`src/rtl/multicycle_control_fsm.sv`:
```
// multicycle_control_fsm: multicycle datapath controller with memory-wait timeout and sticky fault
module multicycle_control_fsm #(
  parameter int MEM_TIMEOUT = 15
) (
  input  logic       clk,
  input  logic       reset,
  input  logic [5:0] OP,
  input  logic       MemReady,
  output logic       PCWrite,
  output logic       PCWriteCondEQ,
  output logic       PCWriteCondNE,
  output logic       IorD,
  output logic       MemRead,
  output logic       MemWrite,
  output logic       IRWrite,
  output logic       MemtoReg,
  output logic       RegDst,
  output logic       RegWrite,
  output logic       ALUSrcA,
  output logic [1:0] ALUSrcB,
  output logic [1:0] PCSource,
  output logic [2:0] ALUOp,
  output logic [3:0] State,
  output logic       Retire,
  output logic       Fault
);
  typedef enum logic [3:0] {
    FETCH     = 4'd0,
    DECODE    = 4'd1,
    MEM_ADDR  = 4'd2,
    MEM_READ  = 4'd3,
    MEM_WB    = 4'd4,
    MEM_WRITE = 4'd5,
    EXEC_R    = 4'd6,
    R_WB      = 4'd7,
    BRANCH    = 4'd8,
    JUMP      = 4'd9,
    EXEC_I    = 4'd10,
    I_WB      = 4'd11,
    FAULT     = 4'd15
  } state_t;

  state_t     state, nextState;
  logic [7:0] waitCnt, nextCnt;
  logic       memState, timeout;
  logic [2:0] immOp;

  assign memState = (state == FETCH) || (state == MEM_READ) || (state == MEM_WRITE);
  assign timeout  = memState && !MemReady && (waitCnt == 8'(MEM_TIMEOUT));
  assign immOp    = (OP == 6'h0C) ? 3'b100 : (OP == 6'h0D) ? 3'b011 : (OP == 6'h0F) ? 3'b101 : 3'b000;
  assign State    = state;

  // State and wait counter registers; reset discards any partial operation
  always_ff @(posedge clk or negedge reset) begin
    if (!reset) begin
      state   <= FETCH;
      waitCnt <= 8'd0;
    end else begin
      state   <= nextState;
      waitCnt <= nextCnt;
    end
  end

  // Next state; MemReady wins over the timeout in the same cycle
  always_comb begin
    nextState = state;
    case (state)
      FETCH:     nextState = MemReady ? DECODE : timeout ? FAULT : FETCH;
      DECODE: begin
        case (OP)
          6'h00:                      nextState = EXEC_R;
          6'h23, 6'h2B:               nextState = MEM_ADDR;
          6'h04, 6'h05:               nextState = BRANCH;
          6'h02:                      nextState = JUMP;
          6'h08, 6'h0C, 6'h0D, 6'h0F: nextState = EXEC_I;
          default:                    nextState = FAULT;
        endcase
      end
      MEM_ADDR:  nextState = (OP == 6'h23) ? MEM_READ : MEM_WRITE;
      MEM_READ:  nextState = MemReady ? MEM_WB : timeout ? FAULT : MEM_READ;
      MEM_WB:    nextState = FETCH;
      MEM_WRITE: nextState = MemReady ? FETCH : timeout ? FAULT : MEM_WRITE;
      EXEC_R:    nextState = R_WB;
      R_WB:      nextState = FETCH;
      BRANCH:    nextState = FETCH;
      JUMP:      nextState = FETCH;
      EXEC_I:    nextState = I_WB;
      I_WB:      nextState = FETCH;
      FAULT:     nextState = FAULT;
      default:   nextState = FAULT;
    endcase
    nextCnt = (nextState != state) ? 8'd0 : (memState && !MemReady) ? waitCnt + 8'd1 : waitCnt;
  end

  // Decoded outputs; everything is forced low while reset is held
  always_comb begin
    PCWrite       = 1'b0;
    PCWriteCondEQ = 1'b0;
    PCWriteCondNE = 1'b0;
    IorD          = 1'b0;
    MemRead       = 1'b0;
    MemWrite      = 1'b0;
    IRWrite       = 1'b0;
    MemtoReg      = 1'b0;
    RegDst        = 1'b0;
    RegWrite      = 1'b0;
    ALUSrcA       = 1'b0;
    ALUSrcB       = 2'b00;
    PCSource      = 2'b00;
    ALUOp         = 3'b000;
    Retire        = 1'b0;
    Fault         = 1'b0;
    if (reset) begin
      case (state)
        FETCH: begin
          MemRead = 1'b1;
          ALUSrcB = 2'b01;
          IRWrite = MemReady;
          PCWrite = MemReady;
        end
        DECODE:    ALUSrcB = 2'b11;
        MEM_ADDR: begin
          ALUSrcA = 1'b1;
          ALUSrcB = 2'b10;
        end
        MEM_READ: begin
          IorD    = 1'b1;
          MemRead = 1'b1;
        end
        MEM_WB: begin
          RegWrite = 1'b1;
          MemtoReg = 1'b1;
          Retire   = 1'b1;
        end
        MEM_WRITE: begin
          IorD     = 1'b1;
          MemWrite = 1'b1;
          Retire   = MemReady;
        end
        EXEC_R: begin
          ALUSrcA = 1'b1;
          ALUOp   = 3'b010;
        end
        R_WB: begin
          RegWrite = 1'b1;
          RegDst   = 1'b1;
          Retire   = 1'b1;
        end
        BRANCH: begin
          ALUSrcA       = 1'b1;
          ALUOp         = 3'b001;
          PCSource      = 2'b01;
          PCWriteCondEQ = (OP == 6'h04);
          PCWriteCondNE = (OP == 6'h05);
          Retire        = 1'b1;
        end
        JUMP: begin
          PCWrite  = 1'b1;
          PCSource = 2'b10;
          Retire   = 1'b1;
        end
        EXEC_I: begin
          ALUSrcA = 1'b1;
          ALUSrcB = 2'b10;
          ALUOp   = immOp;
        end
        I_WB: begin
          RegWrite = 1'b1;
          Retire   = 1'b1;
          ALUOp    = immOp;
        end
        FAULT:     Fault = 1'b1;
        default: ;
      endcase
    end
  end
endmodule
```
`config.mk`:
```
export PLATFORM = asap7
export DESIGN_NAME = multicycle_control_fsm
export DESIGN_NICKNAME = d
export VERILOG_FILES = /design/src/rtl/multicycle_control_fsm.sv
export SDC_FILE = /design/constraint.sdc
export NUM_CORES = 1
export LEC_CHECK = 0
export BUFFER_PORTS_ARGS = -buffer_cell BUFx2_ASAP7_75t_R
export CELL_PAD_IN_SITES_DETAIL_PLACEMENT = 1
export CELL_PAD_IN_SITES_GLOBAL_PLACEMENT = 1
export CORE_ASPECT_RATIO = 1.2
export CORE_UTILIZATION = 43
export CORNER = WC
export CTS_CLUSTER_SIZE = 12
export DETAILED_ROUTE_END_ITERATION = 10
export GPL_ROUTABILITY_DRIVEN = 0
export MAX_ROUTING_LAYER = M5
export PLACE_DENSITY_LB_ADDON = 0.1
export SLEW_MARGIN = 30
export SYNTH_ARGS = -nofsm -noshare
export SYNTH_HDL_FRONTEND = slang
export SYNTH_SLANG_ARGS = --single-unit
```
`constraint.sdc`:
```
# times in ps, capacitances in fF
create_clock -name clk -period 680 [get_ports clk]
set_clock_uncertainty 20 [all_clocks]
set_input_delay 34 -clock clk [delete_from_list [all_inputs] [get_ports clk]]
set_output_delay 34 -clock clk [all_outputs]
set_load 5 [all_outputs]
```
# ---- After elaboration in Yosys (flattened, before gate mapping)
# Cells that the tools add are included.
dict set report classes {
  addsub 1
  multipliers 0
  n_div 0
  magnitude_cmp 0
  n_eq_ne 23
  shifts 0
  n_mux 46
  bitwise 0
  reduce_logical 18
}
# operator n
set ops {}
lappend ops {{one-hot mux 4 bit (8 select lines)} 1}
lappend ops {{== test 6 x 4 -> 1 bit, second input constant} 4}
lappend ops {{2-to-1 mux 1 bit} 24}
lappend ops {{2-to-1 mux 4 bit} 6}
lappend ops {{== test 4 bit, second input constant} 5}
lappend ops {{one-hot mux 4 bit (5 select lines)} 1}
lappend ops {{== test 4 x 3 -> 1 bit, second input constant} 4}
lappend ops {{2-to-1 mux 8 bit} 2}
lappend ops {{2-to-1 mux 3 bit} 5}
lappend ops {{== test 6 x 3 -> 1 bit, second input constant} 2}
lappend ops {{== test 6 bit, second input constant} 2}
lappend ops {{OR reduction 2 bit} 6}
lappend ops {{one-hot mux 3 bit (3 select lines)} 1}
lappend ops {{adder 8 x 1 -> 8 bit, second input constant} 1}
lappend ops {{== test 4 x 2 -> 1 bit, second input constant} 2}
lappend ops {{== test 8 x 4 -> 1 bit, second input constant} 1}
lappend ops {{OR reduction 4 bit} 2}
lappend ops {{== test 6 x 2 -> 1 bit, second input constant} 1}
lappend ops {{zero test 6 bit} 1}
lappend ops {{one-hot mux 2 bit (3 select lines)} 1}
lappend ops {{OR reduction 5 bit} 1}
lappend ops {{== test 4 x 1 -> 1 bit, second input constant} 1}
lappend ops {{zero test 4 bit} 1}
lappend ops {{2-to-1 mux 2 bit} 2}
lappend ops {{other kinds (8)} 11}
dict set report totals {
  ff_bits 12
  latchBits 0
  ramBits 0
  rom_bits 0
  input_bits 9
  output_inout_bits 24
  wordCells 90
  memories 0
}

# ---- Depth between registers and ports, before layout
# Gate-level depths: netlist of the first run.
dict set report logic_depth {
  ltp_word 10
  ltp_mapped 10
  ltp_nobuf 7
}

# ---- Worst setup path before layout of the first run
# Ideal clock, no wire load.
dict set report synth_timing {
  path_type {reg2reg}
  start {register state[2], in the netlist State[2]}
  end {register waitCnt[7]}
  setup_ps 35.0
  t_arrival_ps 471.6
  required_ps 625.0
  path_slack_ps 153.5
  path_stages_with_launch 9
  path_buffers 1
  synth_period_minus_slack_ps 526.5
  path_cell_list {DFFASRHQNx1 -> BUFx8 -> INVx2 -> AND3x1 -> OR2x4 -> OR4x2 -> OR2x4 -> XOR2x2 -> AND3x2}
}
dict set report synth_between {
  elab_chain_len 10
  elab_cells_between_ends 27
  cone_classes {12 x eq/ne; 8 x mux; 7 x reduce/logical}
}
# element line_no
set synth_rtl {}
lappend synth_rtl {{start: declaration} 43} ;# state_t state, nextState;
lappend synth_rtl {{start signal: assignment} 59} ;# state <= nextState;
lappend synth_rtl {{== test 4 x 2 -> 1 bit / zero test 4 bit (equally long branches)} {48, 67}}
lappend synth_rtl {{logical OR 1 bit (2 in series)} 48} ;# assign memState = (state == FETCH) || (state == MEM_READ) || (state == MEM_WRITE);
lappend synth_rtl {{logical AND 1 bit} {49, 92}}
lappend synth_rtl {{logical AND 1 bit} 49} ;# assign timeout = memState && !MemReady && (waitCnt == 8'(MEM_TIMEOUT));
lappend synth_rtl {{2-to-1 mux 4 bit (on tied branches) (2 in series)} {68, 80, 82}}
lappend synth_rtl {{one-hot mux 4 bit (8 select lines)} 67} ;# case (state)
lappend synth_rtl {{inequality test 4 bit} 92} ;# nextCnt = (nextState != state) ? 8'd0 : (memState && !MemReady) ? waitCnt + 8'd1 : waitCnt;
lappend synth_rtl {{2-to-1 mux 8 bit / nonzero test 2 bit (equally long branches)} --}
lappend synth_rtl {{end signal: assignment} 60} ;# waitCnt <= nextCnt;
lappend synth_rtl {{end: declaration} 44} ;# logic [7:0] waitCnt, nextCnt;
# Several ways; a longest one is shown, not always the timed one.
# A chain may end at the register's enable or synchronous reset.

# ---- Worst setup path after layout of the first run
dict set report layout_timing {
  start {register state[1], in the netlist State[1]}
  end {register waitCnt[4]}
}
# The elaborated chain is that of the path after synthesis.

==> results of run 1 <==
-- layout make-up --
type                    instances  area [um^2]
fillers                       359         22.2
multi-input cells             127         13.0
flip-flops and latches         12         4.55
repair buffers                 39         2.87
well taps                      54         1.57
inverters                      13        0.744
tie cells                      12        0.525
clock buffers                   3        0.219
-- Yosys cell counts, drive strengths merged (2+ instances only) --
| cell | n | area [um^2] |
|---|---|---|
| AND2 | 8 | 0.700 |
| AND4 | 14 | 1.53 |
| OA21 | 7 | 0.714 |
| NAND2 | 13 | 1.14 |
| AO21 | 8 | 0.700 |
| NOR2 | 7 | 0.612 |
| AND3 | 17 | 1.55 |
| INV | 13 | 0.744 |
| OR3 | 11 | 0.962 |
| OR4 | 6 | 0.642 |
| XOR2 | 6 | 0.962 |
| AND5 | 3 | 0.350 |
| OR2 | 7 | 0.671 |
| OA211 | 5 | 0.583 |
| AOI21 | 4 | 0.467 |
| OAI21 | 3 | 0.350 |
| AO32 | 3 | 0.350 |
| DFFASRHQN | 12 | 4.55 |
| BUF | 18 | 2.30 |
| OR5 | 2 | 0.233 |
-- report_power, final --
| part | switching [W] | total, W | internal, W |
|---|---|---|---|
| Combinational | 0.00000313 | 0.00000502 | 0.00000161 |
| Sequential | 0 | 0.0000105 | 0.0000105 |
| Clock | 0.00000491 | 0.00000845 | 0.00000354 |
| Total | 0.00000804 | 0.0000240 | 0.0000157 |
-- worst min path at each step --
stage / start / to / slack, ps / depth (start not counted)
2_1_floorplan: reset / State[0]$_DFF_PN0_ / -14 / 0
3_3_place_gp: reset / waitCnt[6]$_DFFE_PN0P_ / 41 / 1
3_5_place_dp: reset / State[2]$_DFF_PN0_ / 42 / 1
4_1_cts: MemReady / State[3]$_DFF_PN0_ / 5 / 3
5_1_grt: MemReady / State[3]$_DFF_PN0_ / 5 / 3
6_report: MemReady / State[3]$_DFF_PN0_ / 6 / 3
-- logic make-up after synthesis --
logic type	count (synthesis)	share of synthesized area [%]
buffers and inverters	31	14.8
AND/OR/NAND/NOR	88	40.7
flip-flops	12	22.1
other	1	0.212
AO/OA/AOI/OAI	32	16.8
XOR/XNOR	7	5.45
-- sequential cells by signal, indices dropped and copies added, names as in the netlist --
signal and flops:
waitCnt 8, State 4
-- placed cells by master (no fill, tap or decap) --
cell type | synthesis | layout
AND2x2 | 8 | 8
AND3x1 | 13 | 13
AND3x2 | 4 | 4
AND4x1 | 7 | 7
AND4x2 | 7 | 7
AND5x1 | 3 | 3
AO21x1 | 8 | 8
AO221x1 | 1 | 1
AO32x1 | 3 | 3
AOI21x1 | 4 | 4
BUFx2 | 6 | 40
BUFx3 | 0 | 2
DFFASRHQNx1 | 12 | 12
INVx1 | 10 | 10
INVx11 | 1 | 1
INVx2 | 2 | 2
NAND2x1 | 13 | 13
NOR2x1 | 7 | 7
OA211x2 | 5 | 5
OA21x2 | 7 | 7
OAI21x1 | 3 | 3
OAI22x1 | 1 | 1
OR2x2 | 5 | 5
OR2x4 | 2 | 2
OR3x1 | 11 | 11
OR4x1 | 4 | 4
OR4x2 | 2 | 2
OR5x1 | 2 | 2
TIEHIx1 | 1 | 12
XNOR2x2 | 1 | 1
XOR2x2 | 6 | 6
-- metrics by stage --
stage / setup WS, ps / power, W / utilization [%] / std cells / instance area (um^2)
5_1_grt: 78.7 / 0.0000249 / 51.3 / 260 / 23.4
2_1_floorplan: 153 / 0.0000145 / - / 182 / 21.1
3_3_place_gp: 99.4 / 0.0000156 / 50.5 / 255 / 23.1
4_1_cts: 90.8 / 0.0000241 / 51.3 / 260 / 23.4
6_report: 91.9 / 0.0000240 / 51.3 / 260 / 23.4
3_5_place_dp: 97.5 / 0.0000157 / 50.5 / 255 / 23.1
-- per-layer routing --
| layer | vias up | share of wire (%) | global-route usage, % |
|---|---|---|---|
| M2 | 959 | 38 | 15.8 |
| M6 | 0 | 0 | - |
| M4 | 11 | 5.8 | 1.64 |
| M7 | - | 0 | - |
| M1 | 668 | - | - |
| M3 | 66 | 54 | 17.9 |
| M5 | 0 | 1.9 | 2.33 |
-- worst max-delay path, cell delays in order, from the launching register on --
cell,delay [ps]
DFFASRHQNx1,143
INVx1,90
OA21x2,67
NOR2x1,17
OR5x1,81
OAI21x1,22
OA211x2,61
AND4x2,57
==> out/qor.yml, run 1 <==
tightest_slew_ps: 142
numCtsBuffers: 3
cts_root_buf: "BUFx2"
r2r-end: "waitCnt[4]$_DFFE_PN0P_"
crit_start: "State[1]$_DFF_PN0_"
port_buffers: 32
critPathArrivalTime_ps: 599
finalCritPeriodShare_pct: 86.5
critPathMaxFanout: 11
placementRows: 27
cts_tree: "done"
grt_max_degree: 19
grt_overflow_total: 0
dr_total_vias: 1704
worstSetupStartpointType: "flip-flop"
slew_headroom_pct: 55.6
synthToLayoutAreaGrowth_pct: 13.8
grt_pass1_vias: 1707
powerDensity_nw_per_um2: 1020
synth_cells: 171
rsz0062_at_grt: "no"
crit_required_ps: 691
ir_worst_vdd_mv: 0.261
synth_warnings: 1
tns_ps: 0
grt_util_all_layers_pct: 10.2
wl_um: 481
p_leak_nw: 315
drc_errors: 0
run_status: "finished, final reports clean"
worstHoldPathType: "input port to flip-flop"
die_area_um2: 79.7
wl_m4_um: 28
wirelength_m2_um: 181
holdBufCountCts: 2
vias_per_cell: 6.55
first_iter_violations: 14
timing.hold.ws_ps: 5.72
cap_violations: 0
cts_setup_buffers: 0
diodes: 0
endpoint: "waitCnt[4]$_DFFE_PN0P_"
clock_latency_ps: 59
cts_max_level: 1
hold_viol: 0
synthDistinctLibCells: 33
syn_avg_cell_area_um2: 0.120
die_x_um: 8.32
ant_nets: 0
die_h_um: 9.58
synth_ff_type: "DFFASRHQNx1"
path_clk_slew_ps: 32
wl_per_cell_um: 1.85
fin_nets: 217
pin_count: 33
setup_viol: 0
fin_crit_ps: 588
maxSlewViolCount: 0
critical_path_class: "flip-flop to flip-flop"
dpl.hpwl_um: 378
clockBufferDepth: 2
fmax_mhz: 1700
start_util_pct: 45.1
cts_resized: 0
clock-sinks: 12
fp.coreArea_um2: 45.7
syn_area_um2: 20.6
ys_seq_area_share_pct: 22.1
async_flop_share_pct: 100
wl_m3_um: 262
synth_seq_cells: 12
ff2ff_path_depth: 7
rrSetupSlack_ps: 92
grt_pass1_wl_um: 793
endpoint_kind: "flip-flop"
worstReg2RegStart: "State[1]$_DFF_PN0_"
layout-drive-gt1-share_pct: 44.7
firstDrtPassIters: 2
Note: power is estimated with default switching activity, not from simulation.
==> inputs of run 2 (changes only) <==
- CORE_UTILIZATION: 43 -> 46
- GPL_ROUTABILITY_DRIVEN: 0 -> not set
- clock period: 680 -> 678 ps (I/O delays scaled with it)
==> run 2 against run 1 <==
Via count is 3.4% higher. Highest routed layer unchanged. Routed wire length is 4.0% lower. First-iteration DRC count is 140% higher. Sequential share of layout area is 0.20 points lower. Largest power group is now the clock network. Cell count stayed put. Critical path type is now flip-flop to output pin.
==> out/qor.yml, run 2 (synthesized netlist as in run 1, its figures left out) <==
nFillCells: 350
worstReg2RegStart: "State[2]$_DFF_PN0_"
clock-sinks: 12
critPathMaxFanout: 13
vias_per_cell: 6.78
r2r-end: "waitCnt[7]$_DFFE_PN0P_"
dpl.hpwl_um: 363
worstSetupStartpointType: "flip-flop"
fmax_mhz: 1700
whs_endpoint: "State[3]$_DFF_PN0_"
setup_viol: 0
wl_per_cell_um: 1.78
run_status: "finished, final reports clean"
hold_start: "MemReady"
die_area_um2: 75.7
rsz0062_at_grt: "no"
fin_nets: 218
cts_setup_buffers: 0
start_util_pct: 48.5
dr_total_vias: 1762
wl_um: 462
maxSlewViolCount: 0
tightest_slew_ps: 157
crit_required_ps: 624
ir_worst_vdd_mv: 0.383
largest_register_ffs: 8
endpoint_kind: "output pin"
fp.coreArea_um2: 42.5
final_cell_mix: "41 x BUFx2, 13 x AND3x1, 13 x NAND2x1"
gp_congestion: 0.545
port_buffers: 32
die_x_um: 8.11
top_register: "waitCnt"
grt_max_degree: 19
finalCritPeriodShare_pct: 87.0
tns_ps: 0
grt_pass1_vias: 1607
placementRows: 26
worstHoldPathType: "input port to flip-flop"
clockBufferDepth: 2
clock_latency_ps: 62
pin_count: 33
synthToLayoutAreaGrowth_pct: 15.0
final_core_util_pct: 55.8
cts_max_level: 1
ant_nets: 0
layout_setup_ws_ps: 88.3
grt_pass1_wl_um: 755
fin_crit_ps: 590
diodes: 0
first_iter_violations: 34
seq_area_um2: 4.55
firstDrtPassIters: 2
path_clk_slew_ps: 39
cap_violations: 0
cts_root_buf: "BUFx2"
die_h_um: 9.33
critPathArrivalTime_ps: 536
pre_cts_ws_ps: 125
timing.hold.ws_ps: 21.5
numCtsBuffers: 3
hold_viol: 0
powerDensity_nw_per_um2: 1210
grt_util_all_layers_pct: 9.93
critical_path_class: "flip-flop to output pin"
holdPathStages: 4
ff2ff_path_depth: 7
multi_input_area_um2: 13.0
layout-drive-gt1-share_pct: 45.2
rrSetupSlack_ps: 108
drc_errors: 0
layout_commonest_cell: "BUFx2"
p_leak_nw: 322
slew_headroom_pct: 50.9
cts_tree: "done"
grt_overflow_total: 0
==> run 2: cell count changes in the layout (fill, tap and decap cells not counted), sizes merged <==
cell,change
BUF,+2
==> run 2: routing by layer <==
layer,routed length [um],global-route usage (%),vias up
M4,26,1.57,22
M2,179,16.9,983
M5,21,3.24,0
M7,0,-,-
M3,234,15.3,86
M6,0,-,0
M1,-,-,671
==> run 2: worst max-delay path by stage <==
stage                             from                     end  slack [ps]  cells past startpoint
CTS                 State[2]$_DFF_PN0_           PCWriteCondNE          95                      6
floorplan           State[2]$_DFF_PN0_  waitCnt[7]$_DFFE_PN0P_         151                      8
finish              State[2]$_DFF_PN0_           PCWriteCondNE          88                      6
global route        State[2]$_DFF_PN0_           PCWriteCondNE          75                      6
detailed placement  State[2]$_DFF_PN0_  waitCnt[7]$_DFFE_PN0P_         125                      7
global placement    State[1]$_DFF_PN0_  waitCnt[6]$_DFFE_PN0P_         127                      7
==> run 2: area by class of cell <==
cell class | instances | area share (%)
Inverter | 13 | 3.14
Tap cell | 52 | 6.40
Multi-Input combinational cell | 127 | 54.7
Timing Repair Buffer | 40 | 12.7
Tie cell | 12 | 2.22
Sequential cell | 12 | 19.2
Clock buffer | 4 | 1.66
==> run 2: repair_timing <==
item / in CTS / in global routing
hold buffers: 3 / 0
endpoints found under the hold margin: 13 / 0
resized for setup: 0 / 0
==> run 2: critical path, stage by stage, from the launching register on <==
cell and delay, ps:
DFFASRHQNx1 156, BUFx2 75, AND3x1 54, AND3x1 52, AND4x1 54, AND3x1 38
BUFx2 42
==> run 2: through the flow <==
stage | instances | instance area, um^2 | power, W
2_1_floorplan | 182 | 21.1 | 0.0000145
3_3_place_gp | 253 | 23.1 | 0.0000156
3_5_place_dp | 253 | 23.1 | 0.0000157
4_1_cts | 260 | 23.7 | 0.0000289
5_1_grt | 260 | 23.7 | 0.0000297
6_report | 260 | 23.7 | 0.0000287
==> run 2: where the power goes <==
group / switching [W] / internal (W)
combinational: 0.00000316 / 0.00000167
clock: 0.00000567 / 0.00000739
sequential: 0 / 0.0000105
total: 0.00000883 / 0.0000196
==> inputs of run 3 (changes only) <==
- CELL_PAD_IN_SITES_DETAIL_PLACEMENT: 1 -> not set
- CELL_PAD_IN_SITES_GLOBAL_PLACEMENT: 1 -> not set
- CORE_UTILIZATION: 46 -> 60
- PLACE_DENSITY: not set -> 0.87
- PLACE_DENSITY_LB_ADDON: 0.1 -> not set
==> run 3 against run 2 <==
Sequential power barely moved. Combinational power fell by 1%. Routed wire length fell by 5.8%. Cell count fell by 2.7%. Sequential share of layout area rose by 0.22 points. Register-to-register slack got worse by 9 ps. Utilization rose by 15 points. Non-clock buffer count fell by 1. Maximum frequency rose by 1.9%. Worst hold slack got worse by 19 ps. Critical path depth rose by 2. Critical path type is now flip-flop to flip-flop. Critical endpoint is now waitCnt[2]$_DFFE_PN0P_.
==> out/qor.yml, run 3 (synthesized netlist as in run 1, its figures left out) <==
layout_commonest_cell: "BUFx2"
placementRows: 23
crit_required_ps: 690
critPathArrivalTime_ps: 591
ant_nets: 0
final_cell_mix: "41 x BUFx2, 13 x AND3x1, 13 x NAND2x1"
ir_worst_vdd_mv: 1.35
finalCritPeriodShare_pct: 85.3
endpoint_kind: "flip-flop"
hold_viol: 0
dr_total_vias: 1724
firstDrtPassIters: 4
critical_path_class: "flip-flop to flip-flop"
tns_ps: 0
tightest_slew_ps: 135
clock-sinks: 12
powerDensity_nw_per_um2: 1210
largest_register_ffs: 8
layout-drive-gt1-share_pct: 44.9
synthToLayoutAreaGrowth_pct: 13.7
rsz0062_at_grt: "no"
setup_viol: 0
clock_latency_ps: 60
critPathMaxStageDelay_ps: 144
cts_tree: "done"
run_status: "finished, final reports clean"
fin_crit_ps: 579
maxSlewViolCount: 0
pre_cts_ws_ps: 108
grt_max_degree: 19
critPathMaxFanout: 9
dpl.hpwl_um: 334
fin_nets: 217
p_clk_share_pct: 44.8
fmax_mhz: 1730
pwr-share-seq_pct: 37.3
cts_root_buf: "BUFx2"
grt_pass1_wl_um: 705
swShare_pct: 29.8
first_iter_violations: 65
cap_violations: 0
gp_congestion: 0.547
p_switching_w: 0.00000842
p_int_w: 0.0000195
die_area_um2: 61.9
die_x_um: 7.35
path_clk_slew_ps: 34
vias_per_cell: 6.81
grt_pass1_vias: 1579
worstSetupStartpointType: "flip-flop"
port_buffers: 32
cp_cell_sequence: "BUFx6f > INVx11 > AND4x2 > OA211x2 > OR5x1 > OAI21x1 > OA211x2 > AND4x2"
start_util_pct: 62.7
grt_overflow_total: 0
p_leak_nw: 320
numCtsBuffers: 3
clockBufferDepth: 2
worstHoldPathType: "input port to flip-flop"
rrSetupSlack_ps: 99
pwr-share-comb_pct: 17.9
pin_count: 33
crit_path_top_delay_cell: "DFFASRHQNx1"
diodes: 0
die_h_um: 8.42
wl_per_cell_um: 1.72
drc_errors: 0
slew_headroom_pct: 57.9
layout_setup_ws_ps: 99.3
cts_max_level: 1
grt_util_all_layers_pct: 11.4
final_core_util_pct: 71.3
top_register: "waitCnt"
fp.coreArea_um2: 32.9
wl_um: 435
run 3: cell types whose count changed in the layout (fill, tap and decap cells not counted), sizes merged:
cell	before	now
BUF	44	43
run 3: repair_timing:
item | 4_1_cts | 5_1_grt
hold buffers | 2 | 0
hold endpoints to repair | 12 | 0
setup buffers | 0 | 0
resized for setup | 0 | 0
run 3: worst max-delay path: cells and delay by family (launching register included):
| family | cells | cell delay [ps] |
|---|---|---|
| simple gates | 3 | 171 |
| flops | 1 | 144 |
| compound gates | 3 | 140 |
| buf+inv | 2 | 72 |
run 3: routing by layer:
metal | wire length (um) | part of all wire, % | GRT usage (%) | vias to the layer above
M4 | 44 | 10 | 1.33 | 18
M7 | 0 | 0 | - | -
M2 | 140 | 32 | 19.5 | 898
M3 | 232 | 53 | 18.7 | 139
M1 | - | - | - | 669
M6 | 0 | 0 | - | 0
M5 | 17 | 3.9 | 3.00 | 0
run 3: through the flow:
step / std cells / cell area (um^2) / power, W / hold WS (ps)
6_report: 253 / 23.4 / 0.0000283 / 2.40
5_1_grt: 253 / 23.4 / 0.0000291 / 3.65
4_1_cts: 253 / 23.4 / 0.0000284 / 0.934
3_5_place_dp: 247 / 22.9 / 0.0000157 / 39.5
3_3_place_gp: 247 / 22.9 / 0.0000155 / 39.7
2_1_floorplan: 182 / 21.1 / 0.0000145 / -14.3
run 3: layout make-up:
type / count / area (um^2)
Multi-Input combinational cell: 127 / 13.0
Clock buffer: 4 / 0.394
Fill cell: 187 / 9.43
Tie cell: 12 / 0.525
Inverter: 13 / 0.744
Sequential cell: 12 / 4.55
Timing Repair Buffer: 39 / 2.92
Tap cell: 46 / 1.34
run 3: path summary, 6_finish.rpt:
check                                        from                     end  depth (start not counted)
setup / recovery               State[0]$_DFF_PN0_  waitCnt[2]$_DFFE_PN0P_                          8
hold / removal                           MemReady      State[3]$_DFF_PN0_                          3
setup reg to reg               State[0]$_DFF_PN0_  waitCnt[2]$_DFFE_PN0P_                          8
hold reg to reg            waitCnt[5]$_DFFE_PN0P_  waitCnt[5]$_DFFE_PN0P_                          2
max in group asynchronous                   reset  waitCnt[6]$_DFFE_PN0P_                          3
min in group asynchronous                   reset      State[2]$_DFF_PN0_                          3
run 3: power by group through the flow:
stage	Sequential [W]	Clock, W	Combinational (W)
5_1_grt	0.0000105	0.0000132	0.00000532
6_report	0.0000106	0.0000127	0.00000505
2_1_floorplan	0.0000109	0	0.00000362
3_3_place_gp	0.0000109	0	0.00000467
3_5_place_dp	0.0000109	0	0.00000479
4_1_cts	0.0000105	0.0000129	0.00000495
